## src/rtl/n24k16_burst_bist.sv

```systemverilog
// n24k16_burst_bist: self-test controller for the (24,16) burst-error-correcting
// encoder/decoder pair. Each burst pattern of length BURST_L is XORed onto each window
// of the codeword. The decoded message is then compared with the original, and the
// result is a pass/fail summary.
// Optional feature: define BIST_MSG_LFSR_EN to step the message through a 16-bit LFSR
// after every window position.
module n24k16_burst_bist #(
    parameter int unsigned CW_W       = 24,
    parameter int unsigned MSG_W      = 16,
    parameter int unsigned BURST_L    = 3,
    parameter int unsigned FAIL_CNT_W = 8
) (
    input  logic                  clk,
    input  logic                  rst_n,
    input  logic                  start_i,
    input  logic                  abort_i,
    input  logic [MSG_W-1:0]      msg_seed_i,
    output logic [0:MSG_W-1]      enc_msg_o,
    input  logic [0:CW_W-1]       enc_cw_i,
    output logic [0:CW_W-1]       dec_cw_o,
    input  logic [0:MSG_W-1]      dec_msg_i,
    output logic                  busy_o,
    output logic                  done_o,
    output logic                  pass_o,
    output logic [FAIL_CNT_W-1:0] fail_cnt_o,
    output logic [4:0]            first_fail_pos_o,
    output logic [BURST_L-1:0]    first_fail_pat_o
);

    localparam int unsigned PosW = 5;
    localparam logic [PosW-1:0] PosLast = PosW'(CW_W - BURST_L);

    typedef enum logic [1:0] {StIdle, StApply, StCheck, StDone} state_e;

    state_e                  state_q, state_d;
    logic [0:MSG_W-1]        enc_msg_q, enc_msg_d;
    logic [0:CW_W-1]         dec_cw_q, dec_cw_d;
    logic [PosW-1:0]         pos_q, pos_d;
    logic [BURST_L-1:0]      pat_q, pat_d;
    logic [FAIL_CNT_W-1:0]   fail_cnt_q, fail_cnt_d;
    logic [PosW-1:0]         ff_pos_q, ff_pos_d;
    logic [BURST_L-1:0]      ff_pat_q, ff_pat_d;
    logic                    ff_seen_q, ff_seen_d;

    logic [0:CW_W-1]         mask;
    logic [MSG_W-1:0]        seed_eff;
    logic                    last_pat;
    logic                    last_vec;
    logic                    mismatch;

    // Pattern MSB lands on codeword index pos (index 0 is the codeword MSB).
    assign mask     = {pat_q, {(CW_W - BURST_L){1'b0}}} >> pos_q;
    assign last_pat = (pat_q == '1);
    assign last_vec = last_pat && (pos_q == PosLast);
    assign mismatch = (dec_msg_i != enc_msg_q);

`ifdef BIST_MSG_LFSR_EN
    logic [MSG_W-1:0] lfsr_cur;
    logic [MSG_W-1:0] lfsr_nxt;

    // Fibonacci LFSR, x^16+x^14+x^13+x^11+1; an all-zero seed would lock up.
    always_comb begin
        lfsr_cur = enc_msg_q;
        lfsr_nxt = {lfsr_cur[0] ^ lfsr_cur[2] ^ lfsr_cur[3] ^ lfsr_cur[5], lfsr_cur[MSG_W-1:1]};
        seed_eff = (msg_seed_i == '0) ? MSG_W'(16'hACE1) : msg_seed_i;
    end
`else
    assign seed_eff = msg_seed_i;
`endif

    // State register.
    always_ff @(posedge clk or negedge rst_n) begin
        if (!rst_n) begin
            state_q <= StIdle;
        end else begin
            state_q <= state_d;
        end
    end

    // Next-state logic; abort wins over everything, including start.
    always_comb begin
        state_d = state_q;
        if (abort_i) begin
            state_d = StIdle;
        end else begin
            case (state_q)
                StIdle:  if (start_i) state_d = StApply;
                StApply: state_d = StCheck;
                StCheck: state_d = last_vec ? StDone : StApply;
                StDone:  if (start_i) state_d = StApply;
                default: state_d = StIdle;
            endcase
        end
    end

    // Status outputs decoded from the state.
    always_comb begin
        busy_o = 1'b0;
        done_o = 1'b0;
        pass_o = 1'b0;
        case (state_q)
            StApply, StCheck: busy_o = 1'b1;
            StDone: begin
                done_o = 1'b1;
                pass_o = (fail_cnt_q == '0);
            end
            default: ;
        endcase
    end

    // Datapath next state: vector sequencing, corruption and result capture.
    always_comb begin
        enc_msg_d  = enc_msg_q;
        dec_cw_d   = dec_cw_q;
        pos_d      = pos_q;
        pat_d      = pat_q;
        fail_cnt_d = fail_cnt_q;
        ff_pos_d   = ff_pos_q;
        ff_pat_d   = ff_pat_q;
        ff_seen_d  = ff_seen_q;
        if (!abort_i) begin
            case (state_q)
                StIdle, StDone: begin
                    if (start_i) begin
                        enc_msg_d  = seed_eff;
                        pos_d      = '0;
                        pat_d      = '0;
                        fail_cnt_d = '0;
                        ff_pos_d   = '0;
                        ff_pat_d   = '0;
                        ff_seen_d  = 1'b0;
                    end
                end
                StApply: dec_cw_d = enc_cw_i ^ mask;
                StCheck: begin
                    if (mismatch) begin
                        if (fail_cnt_q != '1) fail_cnt_d = fail_cnt_q + FAIL_CNT_W'(1);
                        if (!ff_seen_q) begin
                            ff_pos_d  = pos_q;
                            ff_pat_d  = pat_q;
                            ff_seen_d = 1'b1;
                        end
                    end
                    if (last_pat) begin
                        pat_d = '0;
                        if (!last_vec) begin
                            pos_d = pos_q + PosW'(1);
`ifdef BIST_MSG_LFSR_EN
                            enc_msg_d = lfsr_nxt;
`endif
                        end
                    end else begin
                        pat_d = pat_q + BURST_L'(1);
                    end
                end
                default: ;
            endcase
        end
    end

    // Datapath registers.
    always_ff @(posedge clk or negedge rst_n) begin
        if (!rst_n) begin
            enc_msg_q  <= '0;
            dec_cw_q   <= '0;
            pos_q      <= '0;
            pat_q      <= '0;
            fail_cnt_q <= '0;
            ff_pos_q   <= '0;
            ff_pat_q   <= '0;
            ff_seen_q  <= 1'b0;
        end else begin
            enc_msg_q  <= enc_msg_d;
            dec_cw_q   <= dec_cw_d;
            pos_q      <= pos_d;
            pat_q      <= pat_d;
            fail_cnt_q <= fail_cnt_d;
            ff_pos_q   <= ff_pos_d;
            ff_pat_q   <= ff_pat_d;
            ff_seen_q  <= ff_seen_d;
        end
    end

    assign enc_msg_o        = enc_msg_q;
    assign dec_cw_o         = dec_cw_q;
    assign fail_cnt_o       = fail_cnt_q;
    assign first_fail_pos_o = ff_pos_q;
    assign first_fail_pat_o = ff_pat_q;

endmodule
```

## config.mk

```make
export PLATFORM = ihp-sg13g2
export DESIGN_NAME = n24k16_burst_bist
export DESIGN_NICKNAME = d
export VERILOG_FILES = /design/src/rtl/n24k16_burst_bist.sv
export SDC_FILE = /design/constraint.sdc
export NUM_CORES = 1
export LEC_CHECK = 0
export BUFFER_PORTS_ARGS = -buffer_cell sg13g2_buf_4
export CAP_MARGIN = 10
export CORE_MARGIN = 20
export CORE_UTILIZATION = 40
export CTS_BUF_LIST = sg13g2_buf_8
export DETAILED_ROUTE_END_ITERATION = 7
export GPL_ROUTABILITY_DRIVEN = 0
export PLACE_DENSITY_LB_ADDON = 0.2
export SYNTH_ARGS = -nofsm -noshare
export SYNTH_HDL_FRONTEND = slang
export SYNTH_SLANG_ARGS = --single-unit
```

## constraint.sdc

```tcl
create_clock -name clk -period 1.5 [get_ports clk]
set_input_delay 0.15 -clock clk [delete_from_list [all_inputs] [get_ports clk]]
set_output_delay 0.15 -clock clk [all_outputs]
set_load 0.01 [all_outputs]
```

==> results.yml, run 1 <==
yosys:
  synthFlopType: "dfrbpq_1"
  ys_seq_area_frac: 0.472
  syn_nets: 472
  ys_warn_count: 1
  ys_ff_latch: 67
  synth_cells: 412
  synth_area_um2: 6950
  syn_area_per_cell_um2: 16.9
  ys_types: 34
clocking:
  numCtsBuffers: 17
  clk_latency_ns: 0.22
  path_clk_slew_ns: 0.03
  cts_resized: 0
  clock-sinks: 67
  cts_tree: "built"
  hold_buffers: 0
  cts_setup_buffers: 0
  htreeDepth: 4
  root_buffer: "buf_8"
  clockBufferDepth: 2
global_routing:
  grt_pass1_wl_um: 24000
  antenna_found_initial: 0
  grt_usage: 0.0727
  grt_overflow: 0
  grt_pass1_vias: 3622
  grt_max_degree: 17
detailed_routing:
  top_layer_used: "Metal4"
  route.metal4.wl_um: 283
  drt_wl_total_um: 15400
  wl_metal3_um: 7260
  metal2_length_um: 7900
  post_drt_wl_per_cell_um: 27.0
  num_vias: 3380
  dr.first_iter.drc_count: 225
  via_per_inst: 5.92
  detail-route-antenna-nets: 0
  drc: 0
  dr.pass1.iters: 4
worst_setup_path:
  worstRegToRegCells: 6
  cp_data_required_time_ns: 1.61
  r2r_setup_slack_ns: 0.17
  cp-end-kind: "flop"
  worst-setup-path-type: "flop to flop"
  cp_max_fo: 8
  r2r_end: "first_fail_pos_o[4]$_DFFE_PN0P_"
  cp-start-kind: "flop"
  r2r-start: "state_q[1]$_DFFE_PN0P_"
  arrival_ns: 1.44
pwr:
  finalPower_uw: 5090
  power.leakage_uw: 0.550
  ir_drop_v: 0.00689
  power_density_nw_per_um2: 556
floorplanning:
  rows: 34
  fp.dieH_um: 172
  die_area_um2: 29500
  die_x_um: 172
  taps: 0
  start_util: 0.411
  io_pins: 119
  fp.coreArea_um2: 16900
timing:
  drv_fanout: 1
  rsz0062_at_grt: "no"
  fin_tns_setup_ns: 0
  setup_violations: 0
  tightest_slew_ns: 0.435
  skew_ns: 0.00494
  relSlewSlack: 0.826
  hold_ws_ns: 0.118
  max_freq_mhz: 751
  min_period_over_period: 0.887
  layout_min_cycle_time_ns: 1.33
  drv_slew: 0
  finalHoldViolations: 0
placement:
  hpwlAfterDp_um: 12600
  port_buffers: 118
  placed_area_um2: 8690
min_path:
  hold_end: "enc_msg_o[13]$_DFFE_PN0P_"
  hp-class: "input pin to flop"
  min-delay-start: "msg_seed_i[2]"
  min_path_cells: 2
finish:
  finalInstanceArea_um2: 9160
  area_growth_pct: 31.8
  fin_nets: 620
  n_antenna_cell: 0
  drive_gt1_frac: 0.256
  fill_cells: 939
  final_cell_mix: "buf_4, dfrbpq_1, a21oi_1"
  fin_util: 0.542
  final_common_cell: "buf_4"
outcome:
  violations: "fanout limit"
  outcome: "finished with violations"
flow_run:
  maxCapViolCount: 0
sequential cells by signal, indices dropped and copies added, names as in the netlist:
signal            cells
first_fail_pat_o      3
ff_seen_q             1
state_q               2
pos_q                 5
first_fail_pos_o      5
fail_cnt_o            8
dec_cw_o             24
pat_q                 3
enc_msg_o            16
worst max-delay path, stage by stage (launching register included):
cell and delay, ns:
dfrbpq_1 0.25, nor2b_2 0.24, nand2_1 0.09, nor2_1 0.19, buf_1 0.22, a21oi_1 0.11
a21o_1 0.12
report_power, final:
part	internal [uW]	switching [uW]
combinational	510	340
clock	849	531
sequential	2730	129
Yosys cell counts, drive strengths merged, types with 6 or more instances:
cell type	count	area, um^2
nor2b	13	122
inv	14	76.2
nand2	18	138
and2	7	63.5
o21ai	21	191
nor3	11	99.8
xnor2	29	421
a21o	12	152
nor2	34	247
xor2	11	160
nand4	18	196
dfrbpq	67	3280
a22oi	6	65.1
a21oi	43	396
mux2	26	474
buf	33	347
nand3	23	209
area by class of cell:
| type | instances | area, um^2 | area share |
|---|---|---|---|
| clock buffers | 17 | 401 | 0.0438 |
| clock inverters | 13 | 70.8 | 0.00772 |
| inverters | 14 | 76.2 | 0.00832 |
| multi-input cells | 298 | 3250 | 0.354 |
| flip-flops and latches | 67 | 3280 | 0.358 |
| repair buffers | 162 | 2080 | 0.228 |
routing by layer:
layer,up-vias,global-route usage
Metal5,-,0
Metal4,0,0
Metal3,53,0.121
Metal2,1537,0.176
Metal1,1790,-
per-stage QoR:
step / cells / setup WS, ns
finish: 571 / 0.169
floorplan: 412 / 0.284
detailed placement: 541 / 0.175
global route: 571 / 0.0602
CTS: 571 / 0.161
global placement: 541 / 0.152
how the worst max path moves through the flow:
stage / end / from / slack [ns]
5_1_grt: first_fail_pos_o[3]$_DFFE_PN0P_ / enc_msg_o[3]$_DFFE_PN0P_ / 0.06
3_3_place_gp: enc_msg_o[2]$_DFFE_PN0P_ / start_i / 0.15
2_1_floorplan: fail_cnt_o[0]$_DFFE_PN0P_ / enc_msg_o[2]$_DFFE_PN0P_ / 0.28
4_1_cts: first_fail_pos_o[3]$_DFFE_PN0P_ / enc_msg_o[3]$_DFFE_PN0P_ / 0.16
3_5_place_dp: enc_msg_o[2]$_DFFE_PN0P_ / start_i / 0.17
6_report: first_fail_pos_o[4]$_DFFE_PN0P_ / state_q[1]$_DFFE_PN0P_ / 0.17
cells by family after synthesis:
group,after synthesis,synth area share
AO/OA/AOI/OAI,84,0.120
buffers and inverters,47,0.0608
AND/OR/NAND/NOR,148,0.196
flip-flops,67,0.472
XOR/XNOR,40,0.0835
multiplexers,26,0.0681
Power figures use the tool's default switching activity.
==> run 2: changes to the inputs <==
--- a/config.mk
+++ b/config.mk
@@ -9,7 +9,7 @@
 export CAP_MARGIN = 10
 export CORE_MARGIN = 20
 export CORE_UTILIZATION = 40
-export CTS_BUF_LIST = sg13g2_buf_8
+export CTS_BUF_LIST = sg13g2_buf_16
 export DETAILED_ROUTE_END_ITERATION = 7
 export GPL_ROUTABILITY_DRIVEN = 0
 export PLACE_DENSITY_LB_ADDON = 0.2
==> run 2 against run 1 <==
Net effect: clock-buffer cell count is the same; the run still ends with fanout limit unresolved; worst setup slack gained 0.0036 ns; highest routed layer unchanged; power grew 19%; cell count is the same; die area is the same; critical path depth is the same; first-iteration DRC count shrank 21%; sequential share of layout area shrank 1.4 points; sequential cell count is the same; largest power group unchanged; utilization grew 2.2 points; non-clock buffer count is the same; wire length grew 0.21%.
==> results.yml, run 2 (same netlist as run 1, synthesis figures left out) <==
detailed_routing:
  detail-route-antenna-nets: 0
  post_drt_wl_per_cell_um: 27.1
  top_layer_used: "Metal4"
  drt_wl_total_um: 15500
  dr.first_iter.drc_count: 177
  metal2_length_um: 7950
  via_per_inst: 5.95
  drc: 0
  num_vias: 3400
  route.metal4.wl_um: 256
  dr.pass1.iters: 6
  wl_metal3_um: 7270
pwr:
  p_int_uw: 4900
  p_switching_uw: 1140
  power.leakage_uw: 0.539
  power_density_nw_per_um2: 634
  ir_drop_v: 0.00953
  pwr-share-comb: 0.141
  power_frac_seq: 0.474
  power.share.clock: 0.385
  p_sw_frac: 0.188
clocking:
  cts_resized: 0
  cts_setup_buffers: 0
  clock-sinks: 67
  numCtsBuffers: 17
  hold_buffers: 0
  clk_latency_ns: 0.21
  clockBufferDepth: 2
  root_buffer: "buf_16"
  cts_tree: "built"
  path_clk_slew_ns: 0.02
  htreeDepth: 4
timing:
  setup_violations: 0
  layout_min_cycle_time_ns: 1.33
  fin_tns_setup_ns: 0
  min_period_over_period: 0.885
  drv_fanout: 1
  skew_ns: 0.00571
  relSlewSlack: 0.826
  finalHoldViolations: 0
  tightest_slew_ns: 0.436
  finalWorstSetupSlack_ns: 0.172
  max_freq_mhz: 753
  drv_slew: 0
  rsz0062_at_grt: "no"
global_routing:
  grt_max_degree: 17
  grt_pass1_vias: 3598
  grt_overflow: 0
  grt_usage: 0.0735
  antenna_found_initial: 0
  grt_pass1_wl_um: 24000
floorplanning:
  fp.dieH_um: 172
  io_pins: 119
  start_util: 0.411
  die_area_um2: 29500
  fp.coreArea_um2: 16900
  die_x_um: 172
  rows: 34
  taps: 0
worst_setup_path:
  crit_family: "simple AND/OR/NAND/NOR gates"
  cp-end-kind: "flop"
  crit_path_cell_trace: "nor2b_2 > nand2_1 > nor2_1 > buf_1 > a21oi_1 > a21o_1"
  cp_slowest_cell: "dfrbpq_1"
  cp_max_fo: 8
  arrival_ns: 1.42
  critPathBufInv: 1
  cp_data_required_time_ns: 1.59
  worst-setup-path-type: "flop to flop"
  cp-start-kind: "flop"
  max_stage_delay_ns: 0.25
outcome:
  outcome: "finished with violations"
  violations: "fanout limit"
finish:
  n_antenna_cell: 0
  drive_gt1_frac: 0.256
  final_common_cell: "buf_4"
  fin_nets: 620
  area_growth_pct: 37.1
  final_cell_mix: "buf_4, dfrbpq_1, a21oi_1"
  largest_reg_flops: 24
placement:
  dpl_worst_slack_ns: 0.175
  hpwlAfterDp_um: 12600
  port_buffers: 118
flow_run:
  maxCapViolCount: 0
min_path:
  hp-class: "input pin to flop"
run 2: worst reg2reg max path: stages (launching register included):
cell	delay, ns
dfrbpq_1	0.25
nor2b_2	0.24
nand2_1	0.09
nor2_1	0.19
buf_1	0.22
a21oi_1	0.11
a21o_1	0.12
run 2: worst paths after layout:
path,startpoint,endpoint,slack [ns],depth (start not counted)
max in group asynchronous,rst_n,enc_msg_o[11]$_DFFE_PN0P_,0.86,3
hold reg to reg,dec_cw_o[4]$_DFFE_PN0P_,dec_cw_o[4]$_DFFE_PN0P_,0.30,2
min in group asynchronous,rst_n,first_fail_pos_o[2]$_DFFE_PN0P_,0.14,1
setup reg to reg,state_q[1]$_DFFE_PN0P_,first_fail_pos_o[4]$_DFFE_PN0P_,0.17,6
hold / removal,msg_seed_i[10],enc_msg_o[5]$_DFFE_PN0P_,0.13,2
setup / recovery,state_q[1]$_DFFE_PN0P_,first_fail_pos_o[4]$_DFFE_PN0P_,0.17,6
run 2: metal layers:
layer | global-route usage | vias up
Metal1 | - | 1792
Metal2 | 0.180 | 1553
Metal3 | 0.121 | 55
Metal4 | 0 | 0
Metal5 | 0 | -
run 2: area by class of cell:
class,instances,area [um^2]
flip-flops and latches,67,3280
multi-input cells,298,3250
repair buffers,162,2080
fillers,901,7370
clock buffers,17,771
inverters,14,76.2
clock inverters,13,70.8
run 2: metrics by stage:
| step | hold slack, ns | instance area, um^2 | power (uW) | utilization | cells |
|---|---|---|---|---|---|
| floorplan | 0.247 | 6950 | 3220 | - | 412 |
| global placement | 0.295 | 8690 | 3740 | 0.514 | 541 |
| detailed placement | 0.295 | 8690 | 3750 | 0.514 | 541 |
| CTS | 0.110 | 9530 | 6100 | 0.564 | 571 |
| global route | 0.108 | 9530 | 6260 | 0.564 | 571 |
| finish | 0.130 | 9530 | 6040 | 0.564 | 571 |
run 2: power by group through the flow:
stage,clock network [uW],logic (uW),registers (uW)
after detailed placement,0,866,2890
final,2320,852,2870
after global routing,2440,928,2890
after floorplan,0,325,2900
after CTS,2350,869,2870
after global placement,0,858,2880
==> run 3: changes to the inputs <==
==> constraint.sdc (replaced) <==
create_clock -name clk -period 1.2 [get_ports clk]
set_input_delay 0.12 -clock clk [delete_from_list [all_inputs] [get_ports clk]]
set_output_delay 0.12 -clock clk [all_outputs]
set_load 0.01 [all_outputs]
==> run 3 against run 2 <==
Net effect: first-iteration DRC count rose by 54%; clock-buffer cell count unchanged; sequential share of layout area decreased by 1.5 points; clock power is 25% higher; non-clock buffer count rose by 48; critical path type unchanged; maximum frequency grew 12%; the flow still finishes with violations (fanout limit); via count rose by 5.9%; hold slack lost 0.057 ns; sequential power grew 24%; combinational power up 37%; wire length grew 4.3%; clock skew grew 0.013 ns.
==> results.yml, run 3 (same netlist as run 1, synthesis figures left out) <==
finish:
  final-seq-area_um2: 3290
  multi_input_area_um2: 3270
  fin_nets: 668
  final_cell_mix: "buf_4, buf_1, dfrbpq_1"
  finalInstanceArea_um2: 9980
  fill_cells: 870
  final_common_cell: "buf_4"
  n_antenna_cell: 0
  area_growth_pct: 43.5
  drive_gt1_frac: 0.275
  largest_reg_flops: 24
min_path:
  hp-class: "input pin to flop"
clocking:
  hold_buffers: 0
  path_clk_slew_ns: 0.02
  htreeDepth: 4
  clockBufferDepth: 2
  clk_latency_ns: 0.22
  numCtsBuffers: 17
  cts_tree: "built"
  root_buffer: "buf_16"
  clock-sinks: 67
worst_setup_path:
  cp-start-kind: "flop"
  crit_family: "simple AND/OR/NAND/NOR gates"
  cp_slowest_cell: "or4_1"
  critPathBufInv: 0
  arrival_ns: 1.28
  crit_path_cell_trace: "xnor2_1 > nand4_1 > or4_1 > o21ai_1 > mux2_1"
  worst-setup-path-type: "flop to flop"
  cp-end-kind: "flop"
  max_stage_delay_ns: 0.24
  cp_max_fo: 3
  cp_data_required_time_ns: 1.29
placement:
  placed_area_um2: 8960
  dpl_worst_slack_ns: -0.0468
  port_buffers: 118
  hpwlAfterDp_um: 13000
pwr:
  pwr-share-comb: 0.153
  power_density_nw_per_um2: 764
  finalPower_uw: 7630
  power.leakage_uw: 0.520
  p_sw_frac: 0.189
  p_int_uw: 6190
  power_frac_seq: 0.467
  p_switching_uw: 1440
  ir_drop_v: 0.00888
  power.share.clock: 0.380
detailed_routing:
  via_per_inst: 5.82
  num_vias: 3601
  dr.pass1.iters: 4
  drt_wl_total_um: 16100
  drc: 0
  post_drt_wl_per_cell_um: 26.1
  dr.first_iter.drc_count: 273
  detail-route-antenna-nets: 0
global_routing:
  grt_pass1_vias: 3772
  grt_overflow: 0
  grt_usage: 0.0758
  antenna_found_initial: 0
  grt_max_degree: 17
  grt_pass1_wl_um: 24700
timing:
  setup_violations: 0
  rsz0062_at_grt: "yes"
  drv_fanout: 1
  min_period_over_period: 0.989
  skew_ns: 0.0185
  finalHoldViolations: 0
  max_freq_mhz: 842
  relSlewSlack: 0.893
  layout_min_cycle_time_ns: 1.19
  drv_slew: 0
  hold_ws_ns: 0.0729
  finalWorstSetupSlack_ns: 0.0128
  tightest_slew_ns: 0.269
flow_run:
  maxCapViolCount: 0
outcome:
  outcome: "finished with violations"
  violations: "fanout limit"
floorplanning:
  die_x_um: 172
  io_pins: 119
  rows: 34
  start_util: 0.411
  die_area_um2: 29500
  taps: 0
  fp.dieH_um: 172
  fp.coreArea_um2: 16900
## run 3: cell types whose count changed in the layout (fill, tap and decap cells not counted), moves of 2 or more
cell,delta
nor3_2,+2
dfrbpq_2,+3
nor3_1,-2
dfrbpq_1,-3
buf_2,+13
buf_1,+32
buf_8,+2
## run 3: final cells by class
cell class | instances | area share
multi-input cells | 298 | 0.328
flip-flops and latches | 67 | 0.330
clock buffers | 17 | 0.0773
inverters | 14 | 0.00764
repair buffers | 210 | 0.250
clock inverters | 13 | 0.00709
## run 3: power by group through the flow
stage / sequential, uW / clock, uW / combinational, uW
floorplan: 3620 / 0 / 407
global placement: 3570 / 0 / 1140
detailed placement: 3580 / 0 / 1150
CTS: 3560 / 2950 / 1170
global route: 3590 / 3040 / 1270
finish: 3560 / 2900 / 1170
## run 3: stage by stage
stage	setup TNS [ns]	utilization	std cells
after floorplan	0	-	412
after CTS	0	0.583	611
after detailed placement	-0.461	0.530	575
final	0	0.590	619
after global routing	-1.70	0.590	619
after global placement	-0.112	0.530	575
## run 3: repair_timing
item,in CTS,in global routing
setup endpoints to repair,21,40
gates resized for setup,6,8
endpoints found under the hold margin,0,0
setup buffers,6,9
pin swaps,11,14
## run 3: worst register-to-register path, stage delays in order (launching register included)
cell,delay [ns]
dfrbpq_1,0.18
xnor2_1,0.14
nand4_1,0.14
or4_1,0.24
o21ai_1,0.17
mux2_1,0.20
## run 3: path summary, 6_finish.rpt
| check | startpoint | to | slack [ns] | depth (start not counted) |
|---|---|---|---|---|
| worst max-delay path | enc_msg_o[15]$_DFFE_PN0P_ | fail_cnt_o[0]$_DFFE_PN0P_ | 0.01 | 5 |
| worst min-delay path | abort_i | state_q[1]$_DFFE_PN0P_ | 0.07 | 2 |
| worst max register to register | enc_msg_o[15]$_DFFE_PN0P_ | fail_cnt_o[0]$_DFFE_PN0P_ | 0.01 | 5 |
| worst min register to register | dec_cw_o[0]$_DFFE_PN0P_ | dec_cw_o[0]$_DFFE_PN0P_ | 0.30 | 2 |
| max in group asynchronous | rst_n | first_fail_pos_o[1]$_DFFE_PN0P_ | 0.70 | 3 |
| min in group asynchronous | rst_n | first_fail_pos_o[2]$_DFFE_PN0P_ | 0.12 | 1 |
## run 3: per-layer routing
| layer | global-route usage | wire length (um) |
|---|---|---|
| Metal2 | 0.183 | 7830 |
| Metal3 | 0.124 | 7570 |
| Metal4 | 0.00297 | 725 |
| Metal5 | 0 | 12 |
